## src/rtl/apb_cipher_bridge.sv

```systemverilog
// apb_cipher_bridge: APB slave with input/output block FIFOs feeding a block-cipher core; APB_CIPHER_IRQ_EN adds irq_o
module apb_cipher_bridge #(
  parameter int DATA_W    = 128,
  parameter int IN_DEPTH  = 4,
  parameter int OUT_DEPTH = 4,
  parameter int ADDR_W    = 8
) (
  input  logic              PCLK,
  input  logic              PRESETn,
  input  logic [ADDR_W-1:0] PADDR,
  input  logic              PSEL,
  input  logic              PENABLE,
  input  logic              PWRITE,
  input  logic [31:0]       PWDATA,
  input  logic [3:0]        PSTRB,
  output logic              PREADY,
  output logic [31:0]       PRDATA,
  output logic              PSLVERR,
  output logic [DATA_W-1:0] core_data_o,
  output logic              core_req_o,
  output logic              core_ack_o,
  input  logic [DATA_W-1:0] core_data_i,
  input  logic              core_valid_i,
  input  logic              core_busy_i
`ifdef APB_CIPHER_IRQ_EN
  ,
  output logic              irq_o
`endif
);
  localparam int NW  = DATA_W / 32;
  localparam int IAW = $clog2(IN_DEPTH);
  localparam int OAW = $clog2(OUT_DEPTH);
  typedef enum logic [1:0] {IDLE, REQ, WAIT, ACK} state_t;
  state_t            state;
  logic [DATA_W-1:0] in_mem  [IN_DEPTH];
  logic [DATA_W-1:0] out_mem [OUT_DEPTH];
  logic [DATA_W-1:0] stage, nxt;
  logic [IAW-1:0]    in_wp, in_rp;
  logic [IAW:0]      in_count;
  logic [OAW-1:0]    out_wp, out_rp;
  logic [OAW:0]      out_count;
  logic [ADDR_W-7:0] hi;
  logic [31:0]       rdata, status;
  int                idx, wk;
  logic in_rng, acc, err, wr_ok, rd_ok, ctrl_sel, status_sel, irq_sel, din_sel, dout_sel;
  logic in_full, in_empty, out_full, out_empty, push_in, pop_in, push_out, pop_out, start;
  logic soft_clr, discard, irq_en, done, unused;
  assign unused = ^PADDR[1:0];
  // Address decode, error detection, byte-strobe merge and read mux
  always_comb begin
    acc        = PSEL & PENABLE;
    hi         = PADDR[ADDR_W-1:6];
    idx        = 32'(PADDR[5:2]);
    in_rng     = idx < NW;
    wk         = in_rng ? idx : 0;
    ctrl_sel   = hi == '0 & idx == 0;
    status_sel = hi == '0 & idx == 1;
    irq_sel    = hi == '0 & idx == 2;
    din_sel    = hi == (ADDR_W-6)'(1) & in_rng;
    dout_sel   = hi == (ADDR_W-6)'(2) & in_rng;
    in_full    = 32'(in_count) == IN_DEPTH;
    in_empty   = in_count == '0;
    out_full   = 32'(out_count) == OUT_DEPTH;
    out_empty  = out_count == '0;
    err = acc & (!(ctrl_sel | status_sel | irq_sel | din_sel | dout_sel)
               | PWRITE & (status_sel | dout_sel | PSTRB == 4'b0 | din_sel & wk == NW-1 & in_full)
               | !PWRITE & dout_sel & out_empty);
    wr_ok = acc & PWRITE & !err;
    rd_ok = acc & !PWRITE & !err;
    nxt = stage;
    for (int b = 0; b < 4; b++)
      if (PSTRB[b]) nxt[32*wk+8*b +: 8] = PWDATA[8*b +: 8];
    push_in  = wr_ok & din_sel & wk == NW-1;
    pop_out  = rd_ok & dout_sel & wk == NW-1;
    start    = state == IDLE & !in_empty & !core_busy_i & 32'(out_count) < OUT_DEPTH & !soft_clr;
    pop_in   = start;
    push_out = state == WAIT & core_valid_i & !discard & !soft_clr;
    status = {8'b0, 8'(out_count), 8'(in_count), 3'b0, out_empty, out_full, in_empty, in_full, core_busy_i};
    rdata = ctrl_sel   ? {23'b0, irq_en, 7'b0, soft_clr} :
            status_sel ? status :
            irq_sel    ? {31'b0, done} :
            din_sel    ? stage[32*wk +: 32] :
            dout_sel & !out_empty ? out_mem[out_rp][32*wk +: 32] : 32'b0;
    PREADY  = acc;
    PRDATA  = rd_ok ? rdata : 32'b0;
    PSLVERR = err;
  end
  // Staging register, soft-clear pulse and FIFO pointers/counts
  always_ff @(posedge PCLK or negedge PRESETn)
    if (!PRESETn) begin
      stage     <= '0;
      soft_clr  <= 1'b0;
      in_wp     <= '0;
      in_rp     <= '0;
      in_count  <= '0;
      out_wp    <= '0;
      out_rp    <= '0;
      out_count <= '0;
    end else begin
      soft_clr  <= wr_ok & ctrl_sel & PSTRB[0] & PWDATA[0];
      stage     <= wr_ok & din_sel ? nxt : stage;
      in_wp     <= soft_clr ? '0 : in_wp + IAW'(push_in);
      in_rp     <= soft_clr ? '0 : in_rp + IAW'(pop_in);
      in_count  <= soft_clr ? '0 : in_count + (IAW+1)'(push_in) - (IAW+1)'(pop_in);
      out_wp    <= soft_clr ? '0 : out_wp + OAW'(push_out);
      out_rp    <= soft_clr ? '0 : out_rp + OAW'(pop_out);
      out_count <= soft_clr ? '0 : out_count + (OAW+1)'(push_out) - (OAW+1)'(pop_out);
    end
  // FIFO storage; contents are don't-care while empty so no reset
  always_ff @(posedge PCLK) begin
    if (push_in) in_mem[in_wp] <= nxt;
    if (push_out) out_mem[out_wp] <= core_data_i;
  end
  // Core handshake FSM; a soft clear during REQ/WAIT lets the block finish but drops its result
  always_ff @(posedge PCLK or negedge PRESETn)
    if (!PRESETn) begin
      state       <= IDLE;
      core_req_o  <= 1'b0;
      core_ack_o  <= 1'b0;
      core_data_o <= '0;
      discard     <= 1'b0;
    end else begin
      core_req_o <= 1'b0;
      core_ack_o <= 1'b0;
      discard    <= discard & state != ACK | soft_clr & (state == REQ | state == WAIT);
      case (state)
        IDLE: if (start) begin
          state       <= REQ;
          core_req_o  <= 1'b1;
          core_data_o <= in_mem[in_rp];
        end
        REQ:  state <= WAIT;
        WAIT: if (core_valid_i) begin
          state      <= ACK;
          core_ack_o <= 1'b1;
        end
        default: state <= IDLE;
      endcase
    end
`ifdef APB_CIPHER_IRQ_EN
  logic irq_en_d, done_d;
  always_comb begin
    irq_en_d = wr_ok & ctrl_sel & PSTRB[1] ? PWDATA[8] : irq_en;
    done_d   = push_out | done & !(soft_clr | wr_ok & irq_sel & PSTRB[0] & PWDATA[0]);
  end
  // Interrupt enable, sticky block_done (set beats W1C) and registered irq
  always_ff @(posedge PCLK or negedge PRESETn)
    if (!PRESETn) begin
      irq_en <= 1'b0;
      done   <= 1'b0;
      irq_o  <= 1'b0;
    end else begin
      irq_en <= irq_en_d;
      done   <= done_d;
      irq_o  <= irq_en_d & done_d;
    end
`else
  assign irq_en = 1'b0;
  assign done   = 1'b0;
`endif
endmodule
```

## config.mk

```make
export PLATFORM = ihp-sg13g2
export DESIGN_NAME = apb_cipher_bridge
export DESIGN_NICKNAME = d
export VERILOG_FILES = /design/src/rtl/apb_cipher_bridge.sv
export SDC_FILE = /design/constraint.sdc
export NUM_CORES = 1
export LEC_CHECK = 0
export BUFFER_PORTS_ARGS = -buffer_cell sg13g2_buf_2
export CORE_UTILIZATION = 55
export CTS_BUF_LIST = sg13g2_buf_8
export DETAILED_ROUTE_END_ITERATION = 8
export HOLD_SLACK_MARGIN = 0.05
export PLACE_DENSITY = 0.76
export SYNTH_ARGS = -nofsm -noshare
export SYNTH_HDL_FRONTEND = slang
export SYNTH_SLANG_ARGS = --single-unit
```

## constraint.sdc

```tcl
create_clock -name PCLK -period 1.52 [get_ports PCLK]
set_clock_uncertainty 0.15 [all_clocks]
set_input_delay 0.152 -clock PCLK [delete_from_list [all_inputs] [get_ports PCLK]]
set_output_delay 0.152 -clock PCLK [all_outputs]
set_load 0.02 [all_outputs]
```

==> flow_summary.toml, run 1 <==
[run_status]
run_status = "finished, violations left"
failed_checks = "max-fanout violations, negative setup slack"

[setup_path]
reg2reg_slack_ns = -0.12
path_max_fanout = 6
critPathArrivalTime_ns = 1.91
crit_type = "primary input to output port"
rr_startpoint = "in_count[1]"
rr_worst_depth = 13
crit_required_ns = 1.22
crit_path_end_kind = "output port"
crit_path_start_kind = "primary input"
regToRegEndpoint = "stage[55]"

[detailed_routing]
ant_nets = 0
drt_iter0_markers = 2879
vias_per_cell = 6.29
dr.pass1.iters = 5
drc = 0
wire_per_inst_um = 35.7
dr_total_vias = 43500
totalWireLength_um = 247000

[global_routing]
grt_start_max_net_pins = 17
grt_overflow_total = 0
grt_pass1_wl_um = 355000
antenna_found_initial = 2
grt_usage_pct = 13.1
grt_pass1_vias = 44000

[die]
die_h_um = 484
start_util_pct = 55.4
dieWidth_um = 484
nWellTaps = 0
num_io_pins = 343
design.core.area_um2 = 200000
num_rows = 118
die-area_um2 = 234000

[layout]
nets = 7094
mostFrequentLayoutCell = "dfrbpq_1"
fin_area_um2 = 139000
drive_gt1_share_pct = 20.2
area_growth_pct = 26.0
layout_common_cells = "dfrbpq_1 (1295), tiehi (1024), mux2_1 (653)"
antenna_cells = 0
finalNonFillerCells = 6919

[hold_path]
hp-class = "primary input to flop"
whs_path_depth = 3
worstHoldStart = "core_data_i[116]"
min_to = "out_mem[3][116]"

[timing]
slew_viol_final = 0
fin_crit_ns = 2.22
clock.fmax_mhz = 451
finalHoldViolCount = 0
setup_viol = 693
worst_slew_pin_slew_ns = 0.491
rsz0062_at_grt = "true"
maxSlewHeadroom_pct = 80.4
timing.final.ws_setup_ns = -0.695
fanout_violations = 1
finalCritPeriodShare_pct = 146

[synth]
ys_warn_count = 1
syn_area_um2 = 111000
ys_seq_elements = 1300
ys.flop_type = "dfrbpq_1"
synth.distinct_cells = 39
postSynthAreaPerCell_um2 = 23.9
syn-instance-count = 4623
ys_seq_area_share_pct = 57.6

[power]
vdd_ir_drop_max_mv = 17.3
total_leakage_power_nw = 5020
powerDensity_nw_per_um2 = 691

[cts]
clk_path_buf_depth = 4
clk_pin_slew_worst_paths_ns = 0.03
h-tree-depth = 5
tritoncts = "built"
cts_sinks = 1300
cts-root-buf = "buf_8"
clk_latency_ns = 0.48
numCtsBuffers = 212

[flow_run]
drv_cap = 0

[placement]
placed_area_um2 = 126000
gp_congestion = 0.560
dpl.hpwl_um = 189000
dp_cells = 6426
port-buffer-count = 340
worst max path at each step:
stage / from / endpoint / slack [ns]
6_report: PADDR[5] / PRDATA[23] / -0.70
5_1_grt: out_rp[0] / PRDATA[18] / -0.81
4_1_cts: out_rp[0] / PRDATA[19] / -0.76
3_5_place_dp: PADDR[4] / PRDATA[23] / -0.73
3_3_place_gp: PADDR[4] / PRDATA[23] / -0.73
2_1_floorplan: PADDR[4] / PRDATA[12] / -0.004
flip-flops by register name (all words and copies together) (netlist names), 3 cells and up:
signal,flops
out_count,3
out_mem,512
stage,128
in_count,3
core_data_o,128
in_mem,512
routing by layer:
| metal | vias to the layer above | global-route usage (%) | wire (um) |
|---|---|---|---|
| Metal1 | 21400 | - | - |
| Metal2 | 20600 | 33.0 | 132000 |
| Metal3 | 1458 | 19.9 | 102000 |
| Metal4 | 94 | 0.625 | 12000 |
| Metal5 | - | 0.101 | 1270 |
synth_stat cells, types with 50 or more instances:
| library cell | n | area, um^2 |
|---|---|---|
| a21oi_2 | 73 | 1060 |
| mux4_1 | 256 | 9750 |
| nand2_1 | 453 | 3290 |
| buf_4 | 74 | 1070 |
| mux2_1 | 653 | 11800 |
| buf_8 | 132 | 3110 |
| a21oi_1 | 352 | 3190 |
| buf_2 | 74 | 671 |
| buf_16 | 50 | 2270 |
| a22oi_1 | 105 | 1140 |
| dfrbpq_1 | 1300 | 63700 |
| and2_1 | 155 | 1410 |
| buf_1 | 100 | 726 |
| nor2_1 | 299 | 2170 |
| o21ai_1 | 435 | 3950 |
layout make-up:
| cell class | instances | area (um^2) |
|---|---|---|
| Timing Repair Buffer | 1485 | 23700 |
| Sequential cell | 1300 | 63700 |
| Clock inverter | 3 | 18.1 |
| Inverter | 10 | 59.9 |
| Clock buffer | 215 | 5070 |
| Multi-Input combinational cell | 2882 | 39500 |
| Fill cell | 8085 | 60300 |
| Tie cell | 1024 | 7430 |
critical path, stage by stage:
cell	delay (ns)
buf_2	0.07
nor2_2	0.17
nand2_1	0.16
buf_4	0.15
buf_4	0.12
buf_1	0.11
mux4_1	0.18
a22oi_1	0.32
a21o_1	0.21
a21oi_2	0.13
buf_8	0.12
power breakdown:
part	total, mW	internal (mW)	switching [mW]
clock	19.1	10.4	8.70
combinational	18.3	11.9	6.36
sequential	58.9	56.1	2.86
total	96.4	78.5	17.9
logic make-up (layout without fill, tap and decap cells):
group | Yosys count | after routing | synth area share (%)
compound gates | 1004 | 1004 | 8.89
flops | 1300 | 1300 | 57.6
simple gates | 959 | 959 | 6.75
mux | 909 | 909 | 19.5
other cells | 1 | 1024 | 0.00656
xor+xnor | 10 | 10 | 0.131
buf+inv | 440 | 1713 | 7.15
stage by stage:
step	power, mW	setup WS (ns)	setup TNS [ns]	hold WS, ns	util (%)
finish	96.4	-0.695	-62.71	0.127	69.8
CTS	96.0	-0.765	-23.11	0.0126	68.7
global route	99.0	-0.812	-108.26	0.0505	69.8
floorplan	71.7	-0.00443	-0.0443	0.0990	-
global placement	76.2	-0.730	-245.00	0.120	63.2
detailed placement	76.8	-0.732	-269.11	0.125	63.2
what timing repair did:
| item | CTS | global route |
|---|---|---|
| setup buffers | 37 | 37 |
| cloned | 0 | 0 |
| hold buffers | 199 | 6 |
| pin swaps | 113 | 57 |
| resized for setup | 222 | 197 |
| setup endpoints to repair | 580 | 1140 |
| hold endpoints to repair | 1178 | 12 |
Power figures use the tool's default switching activity.
==> run 2: changes to the inputs <==
Settings changed: GPL_TIMING_DRIVEN set to 0.
==> flow_summary.toml, run 2 (synthesis gave the netlist of run 1 again) <==
[power]
swShare_pct = 18.6
p_int_mw = 79.1
powerDensity_nw_per_um2 = 701
total_leakage_power_nw = 5040
power.total_mw = 97.2
net-switching-power_mw = 18.1
pwr-share-seq_pct = 60.4
clock_power_share_pct = 19.8
vdd_ir_drop_max_mv = 28.1
combPwrFrac_pct = 19.8

[die]
start_util_pct = 55.4
die_h_um = 484
design.core.area_um2 = 200000
die-area_um2 = 234000
nWellTaps = 0
num_io_pins = 343
dieWidth_um = 484
num_rows = 118

[layout]
multi_input_area_um2 = 39300
mostFrequentLayoutCell = "dfrbpq_1"
reg_top3 = "in_mem (512), out_mem (512)"
filler_cell_count = 8295
drive_gt1_share_pct = 17.9
post-route-util_pct = 69.5
nets = 7047
register_area_um2 = 63700
area_growth_pct = 25.4
layout_common_cells = "dfrbpq_1 (1294), tiehi (1024), mux2_1 (653)"
finalNonFillerCells = 6872

[cts]
clk_path_buf_depth = 4
clk_latency_ns = 0.48
cts_sinks = 1300
cts-root-buf = "buf_8"
h-tree-depth = 5
tritoncts = "built"
clk_pin_slew_worst_paths_ns = 0.03
numCtsBuffers = 212

[detailed_routing]
drc = 0
dr.pass1.iters = 5
drt_iter0_markers = 3274
totalWireLength_um = 266000
wire_per_inst_um = 38.8
vias_per_cell = 6.34
dr_total_vias = 43600
ant_nets = 0

[placement]
port-buffer-count = 299
dpl.hpwl_um = 202000
gp_congestion = 0.546
dp_cells = 6293

[setup_path]
critPathArrivalTime_ns = 2.18
crit_required_ns = 1.22
crit_path_start_kind = "primary input"
worstPathCellList = "buf_8 > nor2_2 > buf_8 > buf_8 > nand2_2 > buf_8 > buf_8 > buf_8 > buf_8 > buf_8 > mux4_1 > a22oi_1 > a21o_1 > a21oi_2 > buf_8"
max_stage_delay_ns = 0.40
path_max_fanout = 8
crit_type = "primary input to output port"
timing.critical_path.from = "PADDR[4]"
rr_startpoint = "state[1]"
cpMostUsedCell = "buf_8"
slowest_stage = "a22oi_1"
crit_path_end_kind = "output port"

[global_routing]
grt_usage_pct = 14.3
grt_overflow_total = 0
grt_pass1_vias = 44500
grt_start_max_net_pins = 17
antenna_found_initial = 1
grt_pass1_wl_um = 378000

[flow_run]
drv_cap = 0

[timing]
rsz0062_at_grt = "true"
finalCritPeriodShare_pct = 163
clock.fmax_mhz = 403
slew_viol_final = 0
setup_viol = 1193
maxSlewHeadroom_pct = 80.0
timing.final.ws_setup_ns = -0.959
worst_slew_pin_slew_ns = 0.501
fanout_violations = 1
finalHoldViolCount = 0
fin_crit_ns = 2.48

[hold_path]
worstHoldStart = "PADDR[6]"
hp-class = "primary input to flop"

[run_status]
failed_checks = "max-fanout violations, negative setup slack"
run_status = "finished, violations left"
[run 2: changes by cell type in the layout (fill, tap and decap cells not counted), moves of 14 or more]
cell | before | now
buf_2 | 459 | 366
buf_8 | 559 | 499
buf_1 | 283 | 325
dlygate4sd3_1 | 205 | 244
nor2_1 | 276 | 296
nor2_2 | 27 | 7
nand2_1 | 437 | 451
nand2_2 | 18 | 4
[run 2: routing by layer]
| metal | wire length (um) | GRT usage (%) |
|---|---|---|
| Metal5 | 335 | 0 |
| Metal4 | 15900 | 1.40 |
| Metal3 | 113000 | 22.0 |
| Metal2 | 137000 | 35.0 |
[run 2: power groups by stage]
stage | Clock [mW] | Combinational, mW | Sequential, mW
3_3_place_gp | 0 | 16.4 | 58.8
4_1_cts | 19.1 | 18.8 | 58.6
5_1_grt | 20.4 | 20.2 | 59.1
3_5_place_dp | 0 | 17.1 | 59.0
6_report | 19.2 | 19.3 | 58.7
2_1_floorplan | 0 | 13.7 | 58.0
[run 2: per-stage QoR]
stage / setup WS [ns] / hold WS [ns] / area [um^2] / setup TNS (ns)
4_1_cts: -0.947 / -0.0910 / 138000 / -328.29
3_3_place_gp: -2.62 / 0.121 / 121000 / -841.46
2_1_floorplan: -0.00443 / 0.0990 / 118000 / -0.0443
6_report: -0.959 / 0.00507 / 139000 / -293.45
5_1_grt: -1.02 / -0.0675 / 139000 / -373.69
3_5_place_dp: -1.90 / 0.126 / 123000 / -757.63
[run 2: final cells by class]
type                            count  area share [%]
Antenna cell                        1         0.00392
Buffer                            417            6.31
Clock buffer                      216            3.67
Clock inverter                      1         0.00392
Inverter                           10          0.0445
Multi-Input combinational cell   2882            28.3
Sequential cell                  1300            45.9
Tie cell                         1024            5.36
Timing Repair Buffer             1021            10.4
[run 2: what timing repair did]
action | in CTS | in global routing
hold endpoints to repair | 921 | 53
gates resized for setup | 577 | 148
endpoints found under the setup margin | 1277 | 1300
cloned | 0 | 0
pin swaps | 108 | 59
hold buffers | 233 | 12
setup buffers | 102 | 34
[run 2: worst max-delay path, delay by kind of cell]
| family | cells | cell delay (ns) |
|---|---|---|
| muxes | 1 | 0.17 |
| AOI/OAI and AO/OA | 3 | 0.80 |
| buffers and inverters | 9 | 0.86 |
| and+or+nand+nor | 2 | 0.19 |
[run 2: worst paths after layout]
kind | end | slack [ns] | cells past startpoint
max reg2reg | out_wp[0] | -0.75 | 25
min reg2reg | in_mem[2][22] | 0.13 | 2
max in group asynchronous | core_data_o[6] | 0.13 | 6
min | stage[66] | 0.005 | 7
min in group asynchronous | core_data_o[94] | 0.18 | 3
max | PRDATA[20] | -0.96 | 15
==> run 3: changes to the inputs <==
Settings changed: MAX_ROUTING_LAYER set to Metal4.
==> flow_summary.toml, run 3 (synthesis gave the netlist of run 1 again) <==
[flow_run]
drv_cap = 0

[cts]
cts_sinks = 1300
tritoncts = "built"
clk_pin_slew_worst_paths_ns = 0.03
clk_latency_ns = 0.48
h-tree-depth = 5
clk_path_buf_depth = 4
cts-root-buf = "buf_8"
numCtsBuffers = 212

[detailed_routing]
ant_nets = 0
wire_per_inst_um = 38.9
drt_iter0_markers = 3580
dr_total_vias = 44100
dr.pass1.iters = 5
totalWireLength_um = 267000
drc = 0
vias_per_cell = 6.41

[timing]
clock.fmax_mhz = 401
fin_crit_ns = 2.49
fanout_violations = 1
worst_slew_pin_slew_ns = 0.535
timing.final.ws_setup_ns = -0.975
rsz0062_at_grt = "true"
maxSlewHeadroom_pct = 78.7
finalCritPeriodShare_pct = 164
hold_ws_ns = 0.00124
slew_viol_final = 0
finalHoldViolCount = 0
final.setup.tns_ns = -272.32
setup_viol = 1176

[layout]
filler_cell_count = 8304
post-route-util_pct = 69.5
fin_area_um2 = 139000
drive_gt1_share_pct = 17.9
layout_common_cells = "dfrbpq_1 (1294), tiehi (1024), mux2_1 (653)"
finalNonFillerCells = 6878
reg_top3 = "in_mem (512), out_mem (512)"
area_growth_pct = 25.4
nets = 7051
mostFrequentLayoutCell = "dfrbpq_1"

[setup_path]
crit_type = "primary input to output port"
crit_required_ns = 1.22
crit_family = "buffers and inverters"
path_max_fanout = 8
worstPathCellList = "buf_8 > nor2_2 > buf_8 > buf_8 > nand2_2 > buf_8 > buf_8 > buf_8 > buf_8 > buf_8 > mux4_1 > a22oi_1 > a21o_1 > a21oi_2 > buf_8"
cpMostUsedCell = "buf_8"
critical_path_buf_inv_count = 9
slowest_stage = "a22oi_1"
max_stage_delay_ns = 0.42
crit_path_end_kind = "output port"
critPathArrivalTime_ns = 2.19
crit_path_start_kind = "primary input"

[die]
die_h_um = 484
nWellTaps = 0
design.core.area_um2 = 200000
num_rows = 118
dieWidth_um = 484
die-area_um2 = 234000
start_util_pct = 55.4
num_io_pins = 343

[placement]
gp_congestion = 0.686
placed_area_um2 = 123000
port-buffer-count = 299
dp_cells = 6293
dpl.hpwl_um = 202000
dp_slack_ns = -1.90

[hold_path]
hp-class = "primary input to flop"

[power]
total_leakage_power_nw = 5040
power.total_mw = 97.2
vdd_ir_drop_max_mv = 28.1
powerDensity_nw_per_um2 = 700

[run_status]
failed_checks = "max-fanout violations, negative setup slack"
run_status = "finished, violations left"

[global_routing]
antenna_found_initial = 3
grt_pass1_vias = 44900
grt_usage_pct = 19.7
grt_overflow_total = 0
grt_pass1_wl_um = 379000
grt_start_max_net_pins = 17
[run 3: final cells by class]
cell class / count / area (um^2) / share of cell area, %
Sequential cell: 1300 / 63700 / 45.9
Multi-Input combinational cell: 2882 / 39300 / 28.3
Buffer: 417 / 8770 / 6.32
Tie cell: 1024 / 7430 / 5.35
Antenna cell: 3 / 16.3 / 0.0118
Inverter: 10 / 61.7 / 0.0444
Clock buffer: 216 / 5090 / 3.67
Timing Repair Buffer: 1025 / 14400 / 10.4
Clock inverter: 1 / 5.44 / 0.00392
[run 3: worst reg2reg max path, stage delays in order (launching register included)]
cell	delay, ns
dfrbpq_1	0.22
nand3b_1	0.09
buf_2	0.10
nor2_2	0.07
buf_1	0.08
buf_1	0.07
buf_1	0.07
buf_1	0.06
buf_1	0.07
buf_1	0.07
buf_1	0.07
buf_1	0.07
buf_1	0.07
buf_1	0.07
buf_1	0.07
buf_1	0.07
buf_1	0.06
buf_1	0.07
buf_1	0.08
buf_1	0.07
buf_1	0.06
buf_1	0.07
buf_1	0.09
buf_1	0.08
xnor2_1	0.09
nor2_1	0.04
[run 3: worst paths after layout]
kind,start,to,slack (ns),depth (start not counted)
min in group asynchronous,PRESETn,core_data_o[94],0.19,3
max in group asynchronous,PRESETn,core_data_o[6],0.12,6
hold reg to reg,in_mem[0][44],in_mem[0][44],0.13,2
hold / removal,PADDR[6],stage[67],0.001,7
setup / recovery,PADDR[4],PRDATA[20],-0.97,15
setup reg to reg,state[1],out_wp[0],-0.77,25
[run 3: per-layer routing]
metal / vias up / GRT usage, % / routed length [um]
Metal1: 21300 / - / -
Metal4: 0 / 0.975 / 15700
Metal3: 1600 / 22.0 / 114000
Metal2: 21200 / 35.5 / 138000
Metal5: - / - / 0
[run 3: what timing repair did]
action,CTS,global route
hold buffers,233,11
pin swaps,108,71
gates resized for setup,577,150
endpoints found under the setup margin,1277,1300
gates cloned,0,0
hold endpoints to repair,921,44
setup buffers,102,39
[run 3: power breakdown]
| part | internal, mW | switching, mW | total, mW |
|---|---|---|---|
| combinational | 12.6 | 6.75 | 19.3 |
| clock | 10.5 | 8.72 | 19.2 |
| sequential | 56.1 | 2.64 | 58.7 |
